--- src/rtl/fft_arith_pkg.sv ---
// rtl/fft_arith_pkg.sv - shared widths and divider state type for the FFT arithmetic units
package fft_arith_pkg;

  // operand width of the multiplier / remainder width of the divider
  localparam int DATA_W = 16;
  // product width of the multiplier / dividend and quotient width of the divider
  localparam int PROD_W = 32;
  // step counter must hold the value PROD_W itself
  localparam int DIV_CNT_W = $clog2(PROD_W + 1);

  typedef enum logic [1:0] {
    IDLE,
    CALC,
    DONE
  } div_state_t;

endpackage

--- src/rtl/div_step.sv ---
// rtl/div_step.sv - one restoring division step: shift in a bit, trial-subtract, restore
module div_step
  import fft_arith_pkg::*;
#(
  parameter int W = DATA_W
) (
  input  logic [W-1:0] pr,
  input  logic         bit_in,
  input  logic [W-1:0] divisor,
  output logic [W-1:0] pr_next,
  output logic         q_bit
);

  logic [W:0] trial;
  logic [W:0] diff;

  // The incoming partial remainder is always < divisor, so trial < 2*divisor.
  // On success the difference fits in W bits; on failure the W+1-bit
  // subtraction wraps and always sets diff[W], which therefore acts as the borrow.
  assign trial   = {pr, bit_in};
  assign diff    = trial - {1'b0, divisor};
  assign q_bit   = ~diff[W];
  assign pr_next = q_bit ? diff[W-1:0] : trial[W-1:0];

endmodule

--- src/rtl/div_unit.sv ---
// rtl/div_unit.sv - sequential unsigned restoring divider with valid/ready handshakes
module div_unit
  import fft_arith_pkg::*;
#(
  parameter int DIVIDEND_W = PROD_W,
  parameter int DIVISOR_W  = DATA_W
) (
  input  logic                  clk,
  input  logic                  rst,
  input  logic                  in_valid,
  output logic                  in_ready,
  input  logic [DIVIDEND_W-1:0] dividend,
  input  logic [DIVISOR_W-1:0]  divisor,
  output logic                  out_valid,
  input  logic                  out_ready,
  output logic [DIVIDEND_W-1:0] quotient,
  output logic [DIVISOR_W-1:0]  remainder,
  output logic                  div_by_zero,
  output logic                  q_ovf
);

  // sized from the actual dividend width so non-default parameters still count correctly
  localparam int CNT_W = $clog2(DIVIDEND_W + 1);

  div_state_t state, state_next;

  logic [DIVIDEND_W-1:0] qreg;
  logic [DIVIDEND_W-1:0] q_shift;
  logic [DIVISOR_W-1:0]  pr;
  logic [DIVISOR_W-1:0]  pr_next;
  logic [DIVISOR_W-1:0]  dsr;
  logic [CNT_W-1:0]      cnt;
  logic                  q_bit;
  logic                  dbz_r;
  logic                  ovf_r;
  logic                  accept;

  assign accept  = in_valid && in_ready;
  assign q_shift = {qreg[DIVIDEND_W-2:0], q_bit};

  div_step #(.W(DIVISOR_W)) u_step (
    .pr      (pr),
    .bit_in  (qreg[DIVIDEND_W-1]),
    .divisor (dsr),
    .pr_next (pr_next),
    .q_bit   (q_bit)
  );

  // state register
  always_ff @(posedge clk) begin
    if (rst) state <= IDLE;
    else     state <= state_next;
  end

  // next-state: zero divisor skips CALC, DONE waits for the consumer
  always_comb begin
    state_next = state;
    case (state)
      IDLE: if (accept) state_next = (divisor == '0) ? DONE : CALC;
      CALC: if (cnt == CNT_W'(1)) state_next = DONE;
      DONE: if (out_ready) state_next = IDLE;
      default: state_next = IDLE;
    endcase
  end

  // handshake outputs, both held low while reset is asserted
  always_comb begin
    in_ready  = 1'b0;
    out_valid = 1'b0;
    if (!rst) begin
      case (state)
        IDLE:    in_ready  = 1'b1;
        DONE:    out_valid = 1'b1;
        default: ;
      endcase
    end
  end

  // datapath: quotient/shift register doubles as the dividend, flags settle on entry to DONE
  always_ff @(posedge clk) begin
    if (rst) begin
      qreg  <= '0;
      pr    <= '0;
      dsr   <= '0;
      cnt   <= '0;
      dbz_r <= 1'b0;
      ovf_r <= 1'b0;
    end else begin
      case (state)
        IDLE: begin
          if (accept) begin
            dsr <= divisor;
            if (divisor == '0) begin
              qreg  <= '1;
              pr    <= dividend[DIVISOR_W-1:0];
              cnt   <= '0;
              dbz_r <= 1'b1;
              ovf_r <= 1'b1;
            end else begin
              qreg  <= dividend;
              pr    <= '0;
              cnt   <= CNT_W'(DIVIDEND_W);
              dbz_r <= 1'b0;
              ovf_r <= 1'b0;
            end
          end
        end
        CALC: begin
          qreg <= q_shift;
          pr   <= pr_next;
          cnt  <= cnt - CNT_W'(1);
          if (cnt == CNT_W'(1)) ovf_r <= |(q_shift >> DIVISOR_W);
        end
        default: ;
      endcase
    end
  end

  assign quotient    = qreg;
  assign remainder   = pr;
  assign div_by_zero = dbz_r;
  assign q_ovf       = ovf_r;

endmodule

--- config.mk ---
export PLATFORM = asap7
export DESIGN_NAME = div_unit
export DESIGN_NICKNAME = d
export VERILOG_FILES = /design/src/rtl/fft_arith_pkg.sv /design/src/rtl/div_step.sv /design/src/rtl/div_unit.sv
export SDC_FILE = /design/constraint.sdc
export NUM_CORES = 1
export LEC_CHECK = 0
export ABC_CLOCK_PERIOD_IN_PS = 360
export BUFFER_PORTS_ARGS = -buffer_cell BUFx2_ASAP7_75t_R
export CAP_MARGIN = 20
export CORE_MARGIN = 1.2
export CORE_UTILIZATION = 30
export CORNER = BC
export DETAILED_ROUTE_END_ITERATION = 6
export SYNTH_ARGS = -nofsm -noshare
export SYNTH_HDL_FRONTEND = slang
export SYNTH_SLANG_ARGS = --single-unit
--- constraint.sdc ---
# times in ps, capacitances in fF
create_clock -name clk -period 360 [get_ports clk]
set_input_delay 54 -clock clk [delete_from_list [all_inputs] [get_ports clk]]
set_output_delay 54 -clock clk [all_outputs]
set_load 2 [all_outputs]
==> impl_metrics.ini, run 1 <==
[status]
outcome = finished, final reports clean

[grt]
grt_max_degree = 55
grt_pass1_vias = 5233
track_usage = 0.0661
grt_overflow_total = 0
grt_pass1_wl_mm = 2.68

[timing]
max_slew_margin = 0.459
finalMaxSlewViolations = 0
setup_tns_ps = 0
fin_crit_ps = 323
rsz0062_at_grt = false
hold_viol_final = 0
fmax_ghz = 3.10
finalClockSkew_ps = 3.33
setup_viol = 0
finalWorstSetupSlack_ps = 37.0
final.period_utilization = 0.897
worst_slew_pin_slew_ps = 173

[synth]
postSynthAreaPerCell_sq_um = 0.118
yosysSeqAreaShare = 0.308
synth.top_cell.area_share = 0.308
syn_nets = 644
synth_area_sq_um = 70.0
netlist_instances = 591
ys_types = 38
netlist_top_cells_area = DFFHQNx1, AO221x1, OA21x2
synth_seq_cells = 74
ys_async_sr_fraction = 0
yosysWarnings = 1
synth_flop_cell = DFFHQNx1
yosys.area.top_type = DFFHQNx1

[floorplanning]
die_h_microns = 17.7
core_area_sq_um = 230
die_w_microns = 17.7
io_pins = 104
dieArea_sq_um = 312
start_util = 0.304
placementRows = 56

[min_path]
hold_depth = 2
min_from = divisor[8]
hold_path_end = dsr[8]$_SDFFE_PP0P_
worstHoldPathType = input port to flip-flop

[cells_and_area]
fillCellCount = 1171
drive_gt1_frac = 0.387
areaGrowthSynthToFinish_pct = 15.0
nNetsFinal = 730
antenna_cells = 0
final_util = 0.350

[detailed_routing]
remaining_drc_errors = 0
dr_wl_m4_microns = 129
wire_per_inst_microns = 2.17
drt-initial-drc-count = 147
num_vias = 5530
wirelength_m2_microns = 689
wl_mm = 1.72
ant_nets = 0
drt_pass1_iterations = 4
wl_m3_microns = 846
vias_per_cell = 6.96

[worst_setup_path]
critPathMaxFanout = 19
required_ps = 401
worstReg2RegEnd = remainder[9]$_SDFFE_PP0P_
crit_path_end_kind = flip-flop
rr_worst_depth = 12
critical_path_arrival_ps = 364
rr_startpoint = dsr[0]$_SDFFE_PP0P_
reg2reg_slack_ps = 37
start_kind = flip-flop
critPathKind = flip-flop to flip-flop

[cts]
clockBufferDepth = 2
cts_made_buffers = 9
clk_latency_ps = 49
cts-htree-levels = 3
cts_hold_buf = 0
cts.sinks = 74
cts_setup_buffers = 0
ctsResizeCount = 0
cts_root_buffer = BUFx4
cts.reportedPaths.clkPinSlew_ps = 20
tritoncts = built

[placement]
place.gp.congestion = 0.554
preCtsSetupSlack_ps = 39.0
hpwl_mm = 1.28
io_buffers = 103

[power_and_ir_drop]
vdd_ir_drop_max_uv = 2650
power_density_mw_per_mm2 = 12600
leakagePower_nw = 50.4

[flow_run]
maxCapViolations = 0
==> cell usage in the layout (no fill, tap or decap), types with 2 or more instances in the layout <==
master | synthesis | routed
AND2x2 | 21 | 21
AND2x4 | 3 | 3
AND3x1 | 26 | 26
AND4x1 | 11 | 11
AO21x1 | 44 | 44
AO221x1 | 34 | 34
AO222x2 | 2 | 2
AO22x1 | 14 | 14
AO22x2 | 4 | 4
AO32x1 | 7 | 7
AOI21x1 | 6 | 6
BUFx2 | 33 | 103
BUFx3 | 1 | 6
BUFx4 | 0 | 9
DFFHQNx1 | 74 | 74
INVx1 | 103 | 103
INVx2 | 5 | 5
INVx3 | 2 | 5
MAJx2 | 4 | 4
NAND2x1 | 7 | 7
NOR2x1 | 44 | 44
OA211x2 | 11 | 11
OA21x2 | 47 | 47
OA31x2 | 2 | 2
OAI21x1 | 6 | 6
OR2x2 | 10 | 10
OR3x1 | 27 | 27
OR4x1 | 4 | 4
XNOR2x1 | 6 | 6
XNOR2x2 | 21 | 21
XOR2x2 | 4 | 4
==> cell usage after synthesis, types with 10 or more instances <==
cell        n
AND2x2     21
AO221x1    34
AND4x1     11
DFFHQNx1   74
BUFx2      33
AO21x1     44
OA21x2     47
AO22x1     14
AND3x1     26
INVx1     103
OR2x2      10
NOR2x1     44
OR3x1      27
XNOR2x2    21
OA211x2    11
==> worst max-delay path, stage by stage (launching register included) <==
cell and delay, ps:
DFFHQNx1 46, INVx1 12, AND2x2 18, FAx1 19, MAJx2 26, OA211x2 24, OR2x2 20, AO221x2 30
XNOR2x1 27, BUFx6f 26, AND3x1 23, XNOR2x2 21, AO22x1 15
==> report_power, final <==
| part | internal [W] | leakage [nW] | switching [W] | total, W |
|---|---|---|---|---|
| clock network | 0.0000943 | 1.33 | 0.000127 | 0.000222 |
| logic | 0.000222 | 37.0 | 0.000189 | 0.000411 |
| registers | 0.000347 | 12.1 | 0.0000309 | 0.000378 |
| total | 0.000663 | 50.4 | 0.000347 | 0.00101 |
==> metal layers <==
layer	GRT usage	vias to the layer above	part of all wire
M5	0.0212	0	0.033
M1	-	2189	-
M4	0.0225	77	0.075
M7	0	-	0
M2	0.145	3010	0.40
M3	0.133	254	0.49
M6	0	0	0
==> state kept, by name (all words and copies together) (netlist names) <==
| name | count |
|---|---|
| remainder | 16 |
| state | 2 |
| quotient | 32 |
| q_ovf | 1 |
| div_by_zero | 1 |
| cnt | 6 |
| dsr | 16 |
==> kinds of logic after synthesis <==
kind of cell | share of synthesized area
buffers and inverters | 0.108
DFF | 0.308
AOI/OAI and AO/OA | 0.300
xor gates and xnor gates | 0.0723
and+or+nand+nor | 0.200
adders and majority gates | 0.0104
==> cell type report <==
type | instances | area, sq um | area share
repair buffers | 110 | 8.18 | 0.102
inverters | 110 | 4.94 | 0.0614
clock buffers | 11 | 1.27 | 0.0158
multi-input cells | 372 | 40.8 | 0.507
flip-flops and latches | 74 | 21.6 | 0.268
clock inverters | 5 | 0.437 | 0.00543
well taps | 112 | 3.27 | 0.0406
==> worst max path at each step <==
| stage | start | to |
|---|---|---|
| 5_1_grt | dsr[0]$_SDFFE_PP0P_ | remainder[9]$_SDFFE_PP0P_ |
| 6_report | dsr[0]$_SDFFE_PP0P_ | remainder[9]$_SDFFE_PP0P_ |
| 4_1_cts | dsr[0]$_SDFFE_PP0P_ | remainder[9]$_SDFFE_PP0P_ |
| 3_3_place_gp | dsr[0]$_SDFFE_PP0P_ | remainder[9]$_SDFFE_PP0P_ |
| 2_1_floorplan | dsr[0]$_SDFFE_PP0P_ | remainder[2]$_SDFFE_PP0P_ |
| 3_5_place_dp | dsr[0]$_SDFFE_PP0P_ | remainder[9]$_SDFFE_PP0P_ |
==> metrics by stage <==
stage          hold slack (ps)  total power (W)  area (sq um)  instances
3_3_place_gp              46.1         0.000801          78.8        778
2_1_floorplan             44.4         0.000739          70.0        591
6_report                  17.2          0.00101          80.5        794
4_1_cts                   15.3          0.00102          80.5        794
5_1_grt                   15.0          0.00104          80.5        794
3_5_place_dp              46.4         0.000801          78.8        778
Note: power is estimated with default switching activity, not from simulation.
==> run 2: changes to the inputs <==
--- a/config.mk
+++ b/config.mk
@@ -7,2 +7,3 @@
 export LEC_CHECK = 0
+export ABC_AREA = 1
 export ABC_CLOCK_PERIOD_IN_PS = 360
==> constraint.sdc (replaced) <==
# times in ps, capacitances in fF
create_clock -name clk -period 360 [get_ports clk]
set_input_delay 72 -clock clk [delete_from_list [all_inputs] [get_ports clk]]
set_output_delay 72 -clock clk [all_outputs]
set_load 2 [all_outputs]
==> impl_metrics.ini, run 2 <==
[status]
outcome = finished, final reports clean

[floorplanning]
die_w_microns = 18.3
die_h_microns = 18.3
dieArea_sq_um = 335
core_area_sq_um = 248
io_pins = 104
start_util = 0.306
placementRows = 58

[synth]
yosys.area.top_type = DFFHQNx1
netlist_instances = 637
yosysSeqAreaShare = 0.284
synth_seq_cells = 74
synth_flop_cell = DFFHQNx1
ys_async_sr_fraction = 0
synth.most_common_cell = AOI21x1
synth.top_cell.area_share = 0.284
netlist_top_cells_area = DFFHQNx1, AOI21x1, AO21x1
synth_common_cells = AOI21x1, INVx1, DFFHQNx1, AO21x1, NAND2x1
postSynthAreaPerCell_sq_um = 0.119
synth_area_sq_um = 75.9
syn_nets = 690
yosysWarnings = 1
ys_types = 33

[worst_setup_path]
start_kind = flip-flop
crit_path_end_kind = flip-flop
critPathKind = flip-flop to flip-flop
critical_path_arrival_ps = 317
critPathMaxFanout = 10
required_ps = 400

[grt]
grt_pass1_wl_mm = 2.68
track_usage = 0.0616
grt_pass1_vias = 5333
grt_max_degree = 54
grt_overflow_total = 0

[timing]
setup_tns_ps = 0
max_slew_margin = 0.548
rsz0062_at_grt = false
finalClockSkew_ps = 3.45
setup_viol = 0
worst_slew_pin_slew_ps = 145
final.period_utilization = 0.769
finalMaxSlewViolations = 0
fmax_ghz = 3.61
hold_viol_final = 0
fin_crit_ps = 277

[power_and_ir_drop]
vdd_ir_drop_max_uv = 2970
leakagePower_nw = 49.4
power_density_mw_per_mm2 = 14400
power.total_w = 0.00126

[placement]
hpwl_mm = 1.37
io_buffers = 103
dp_cells = 828
place_area_sq_um = 84.7
place.gp.congestion = 0.535

[cts]
ctsResizeCount = 0
clk_latency_ps = 48
clockBufferDepth = 2
cts_setup_buffers = 0
tritoncts = built
cts.reportedPaths.clkPinSlew_ps = 20
cts_root_buffer = BUFx4
cts.sinks = 74
cts_made_buffers = 9
cts_hold_buf = 0
cts-htree-levels = 3

[cells_and_area]
stdcell_count = 844
drive_gt1_frac = 0.269
final_common_cell = AOI21x1
areaGrowthSynthToFinish_pct = 14.5
nNetsFinal = 776
final_cell_mix = AOI21x1, BUFx2, INVx1
largest_reg_flops = 32
fin_area_sq_um = 87.0
antenna_cells = 0
fillCellCount = 1323

[detailed_routing]
num_vias = 5523
drt-initial-drc-count = 111
dr_wl_m4_microns = 91
drt_pass1_iterations = 2
wl_m3_microns = 840
ant_nets = 0
remaining_drc_errors = 0
wire_per_inst_microns = 2.04
wirelength_m2_microns = 717
wl_mm = 1.72
vias_per_cell = 6.54

[flow_run]
maxCapViolations = 0

[min_path]
worstHoldPathType = input port to flip-flop
[run 2: cell count changes in the layout (fill, tap and decap cells not counted), moves of 19 or more]
cell / before / now
OR3x1: 27 / 2
NAND2x1: 7 / 58
AO221x1: 34 / 0
AO21x1: 44 / 65
XOR2x2: 4 / 23
OAI22x1: 0 / 31
INVx1: 103 / 83
OA21x2: 47 / 6
AOI21x1: 6 / 120
[run 2: path summary, 6_finish.rpt]
check                            start                          to  slack, ps  depth (start not counted)
max reg2reg  quotient[31]$_SDFFE_PP0P_  remainder[15]$_SDFFE_PP0P_         83                         12
min                       dividend[24]   quotient[24]$_SDFFE_PP0P_         35                          3
max          quotient[31]$_SDFFE_PP0P_  remainder[15]$_SDFFE_PP0P_         83                         12
min reg2reg   quotient[8]$_SDFFE_PP0P_    quotient[8]$_SDFFE_PP0P_         46                          2
[run 2: routing by layer]
layer,vias to the layer above,share of wire,global-route usage
M7,-,0,0
M6,0,0,0
M5,0,0.040,0.0219
M4,73,0.053,0.0170
M3,202,0.49,0.125
M2,2964,0.42,0.135
M1,2284,-,-
[run 2: per-stage QoR]
stage / utilization / setup WS, ps / hold slack (ps)
floorplan: - / 104 / 44.1
global placement: 0.342 / 68.1 / 45.3
detailed placement: 0.342 / 66.3 / 45.3
CTS: 0.351 / 82.5 / 33.6
global route: 0.351 / 72.3 / 33.0
finish: 0.351 / 83.2 / 35.5
[run 2: worst max-delay path, cell delays in order (launching register included)]
cell and delay (ps):
DFFHQNx1 55, NAND2x1 22, INVx1 11, FAx1 28
INVx1 12, NOR2x1 10, OAI21x1 9, OAI21x1 18
AOI21x1 21, XOR2x2 41, NAND2x1 18, NAND2x1 10
AOI21x1 10
[run 2: area by class of cell]
| type | instances | area, sq um | area share |
|---|---|---|---|
| Multi-Input combinational cell | 431 | 47.0 | 0.540 |
| Inverter | 97 | 4.46 | 0.0513 |
| Clock buffer | 13 | 1.98 | 0.0228 |
| Clock inverter | 3 | 0.292 | 0.00335 |
| Timing Repair Buffer | 110 | 8.30 | 0.0954 |
| Sequential cell | 74 | 21.6 | 0.248 |
| Tap cell | 116 | 3.38 | 0.0389 |
[run 2: where the power goes]
part	total, W	internal, W	switching [W]
clock	0.000274	0.000150	0.000125
sequential	0.000401	0.000360	0.0000419
combinational	0.000579	0.000238	0.000342
total	0.00126	0.000747	0.000508
[run 2: cells by family (layout without fill, tap and decap cells)]
group | after synthesis | after routing | share of synthesized area
AO/OA/AOI/OAI | 251 | 251 | 0.372
XOR/XNOR | 33 | 33 | 0.0699
adder cells (fa/ha/maj) | 1 | 1 | 0.00269
buffers and inverters | 132 | 223 | 0.0974
flip-flops | 74 | 74 | 0.284
AND/OR/NAND/NOR | 146 | 146 | 0.174
==> run 3: changes to the inputs <==
Settings changed: ABC_AREA 1 to 0, ABC_CLOCK_PERIOD_IN_PS 360 to 270.
Clock period 360 ps to 270 ps, I/O delays scaled along.
==> impl_metrics.ini, run 3 (same netlist as run 1, synthesis figures left out) <==
[detailed_routing]
wl_mm = 1.77
drt-initial-drc-count = 144
routed.top_layer = M5
num_vias = 5684
vias_per_cell = 6.69
remaining_drc_errors = 0
ant_nets = 0
wire_per_inst_microns = 2.09
wirelength_m2_microns = 696
wl_m3_microns = 882
drt_pass1_iterations = 3
dr_wl_m4_microns = 133

[timing]
whs_ps = 17.2
max_slew_margin = 0.448
finalWorstSetupSlack_ps = -12.5
worst_slew_pin_slew_ps = 177
final.period_utilization = 1.05
hold_viol_final = 0
rsz0062_at_grt = true
finalClockSkew_ps = 2.62
setup_tns_ps = -85.6
fin_crit_ps = 283
setup_viol = 13
finalMaxSlewViolations = 0
fmax_ghz = 3.54

[cts]
cts_made_buffers = 9
cts.reportedPaths.clkPinSlew_ps = 19
cts_hold_buf = 0
cts.sinks = 74
clk_latency_ps = 49
tritoncts = built
clockBufferDepth = 2
cts-htree-levels = 3
cts_root_buffer = BUFx4

[worst_setup_path]
critPathMaxFanout = 7
crit_path_end_kind = flip-flop
critical_path_arrival_ps = 330
required_ps = 318
start_kind = flip-flop
critPathKind = flip-flop to flip-flop

[power_and_ir_drop]
power_density_mw_per_mm2 = 17200
leakagePower_nw = 57.1
vdd_ir_drop_max_uv = 3940

[grt]
grt_max_degree = 55
track_usage = 0.0684
grt_pass1_wl_mm = 2.77
grt_overflow_total = 0
grt_pass1_vias = 5476

[placement]
place_area_sq_um = 83.5
place.gp.congestion = 0.554
hpwl_mm = 1.37
io_buffers = 103

[cells_and_area]
final_util = 0.375
antenna_cells = 0
largest_reg_flops = 32
final_cell_mix = INVx1, BUFx2, DFFHQNx1
nNetsFinal = 786
fin_area_sq_um = 86.3
areaGrowthSynthToFinish_pct = 23.3
drive_gt1_frac = 0.435

[min_path]
worstHoldPathType = input port to flip-flop

[flow_run]
maxCapViolations = 0

[status]
violations = negative setup slack
outcome = complete, but fails checks

[floorplanning]
core_area_sq_um = 230
io_pins = 104
die_h_microns = 17.7
dieArea_sq_um = 312
die_w_microns = 17.7
placementRows = 56
start_util = 0.304
-- run 3: cell count changes in the layout (fill, tap and decap cells not counted), moves of 21 or more --
| cell | change |
|---|---|
| AO21x1 | -21 |
| AO221x1 | +34 |
| AOI21x1 | -114 |
| BUFx3 | +51 |
| NAND2x1 | -51 |
| OA21x2 | +41 |
| OAI22x1 | -31 |
| OR3x1 | +25 |
-- run 3: where the power goes --
group / internal [W] / switching [W]
clock: 0.000180 / 0.000168
sequential: 0.000463 / 0.0000358
combinational: 0.000359 / 0.000275
-- run 3: cell type report --
class | instances | area (sq um)
clock buffers | 13 | 1.82
repair buffers | 166 | 13.5
flip-flops and latches | 74 | 21.6
multi-input cells | 372 | 40.9
well taps | 112 | 3.27
inverters | 110 | 4.94
fillers | 1233 | 144
clock inverters | 3 | 0.306
-- run 3: repair_timing --
item / 4_1_cts / 5_1_grt
pin swaps: 0 / 5
setup endpoints to repair: 9 / 15
gates resized for setup: 0 / 3
setup buffers: 4 / 0
cloned: 0 / 1
-- run 3: metal layers --
| layer | global-route usage | vias up |
|---|---|---|
| M1 | - | 2302 |
| M2 | 0.145 | 3062 |
| M3 | 0.140 | 248 |
| M4 | 0.0275 | 72 |
| M5 | 0.0193 | 0 |
| M6 | 0 | 0 |
| M7 | 0 | - |
-- run 3: metrics by stage --
stage          instances  power [W]  setup WS (ps)
2_1_floorplan        591   0.000985          -19.4
3_3_place_gp         829    0.00112          -13.7
3_5_place_dp         829    0.00113          -16.6
4_1_cts              849    0.00148          -9.47
5_1_grt              850    0.00153          -18.6
6_report             850    0.00148          -12.5
-- run 3: worst paths after layout --
| check | slack, ps | end | startpoint | cells past startpoint |
|---|---|---|---|---|
| worst max-delay path | -13 | remainder[3]$_SDFFE_PP0P_ | dsr[0]$_SDFFE_PP0P_ | 12 |
| worst min-delay path | 17 | dsr[15]$_SDFFE_PP0P_ | divisor[15] | 2 |
| worst max register to register | -13 | remainder[3]$_SDFFE_PP0P_ | dsr[0]$_SDFFE_PP0P_ | 12 |
| worst min register to register | 46 | q_ovf$_SDFFE_PP0P_ | q_ovf$_SDFFE_PP0P_ | 2 |
-- run 3: worst max-delay path, stage by stage, from the launching register on --
cell,delay [ps]
DFFHQNx1,40
INVx1,10
AND2x2,18
FAx1,15
MAJx2,25
OA211x2,23
OR2x2,18
AO221x2,28
XNOR2x1,23
BUFx6f,19
OA21x2,17
AO221x1,19
OA211x2,25
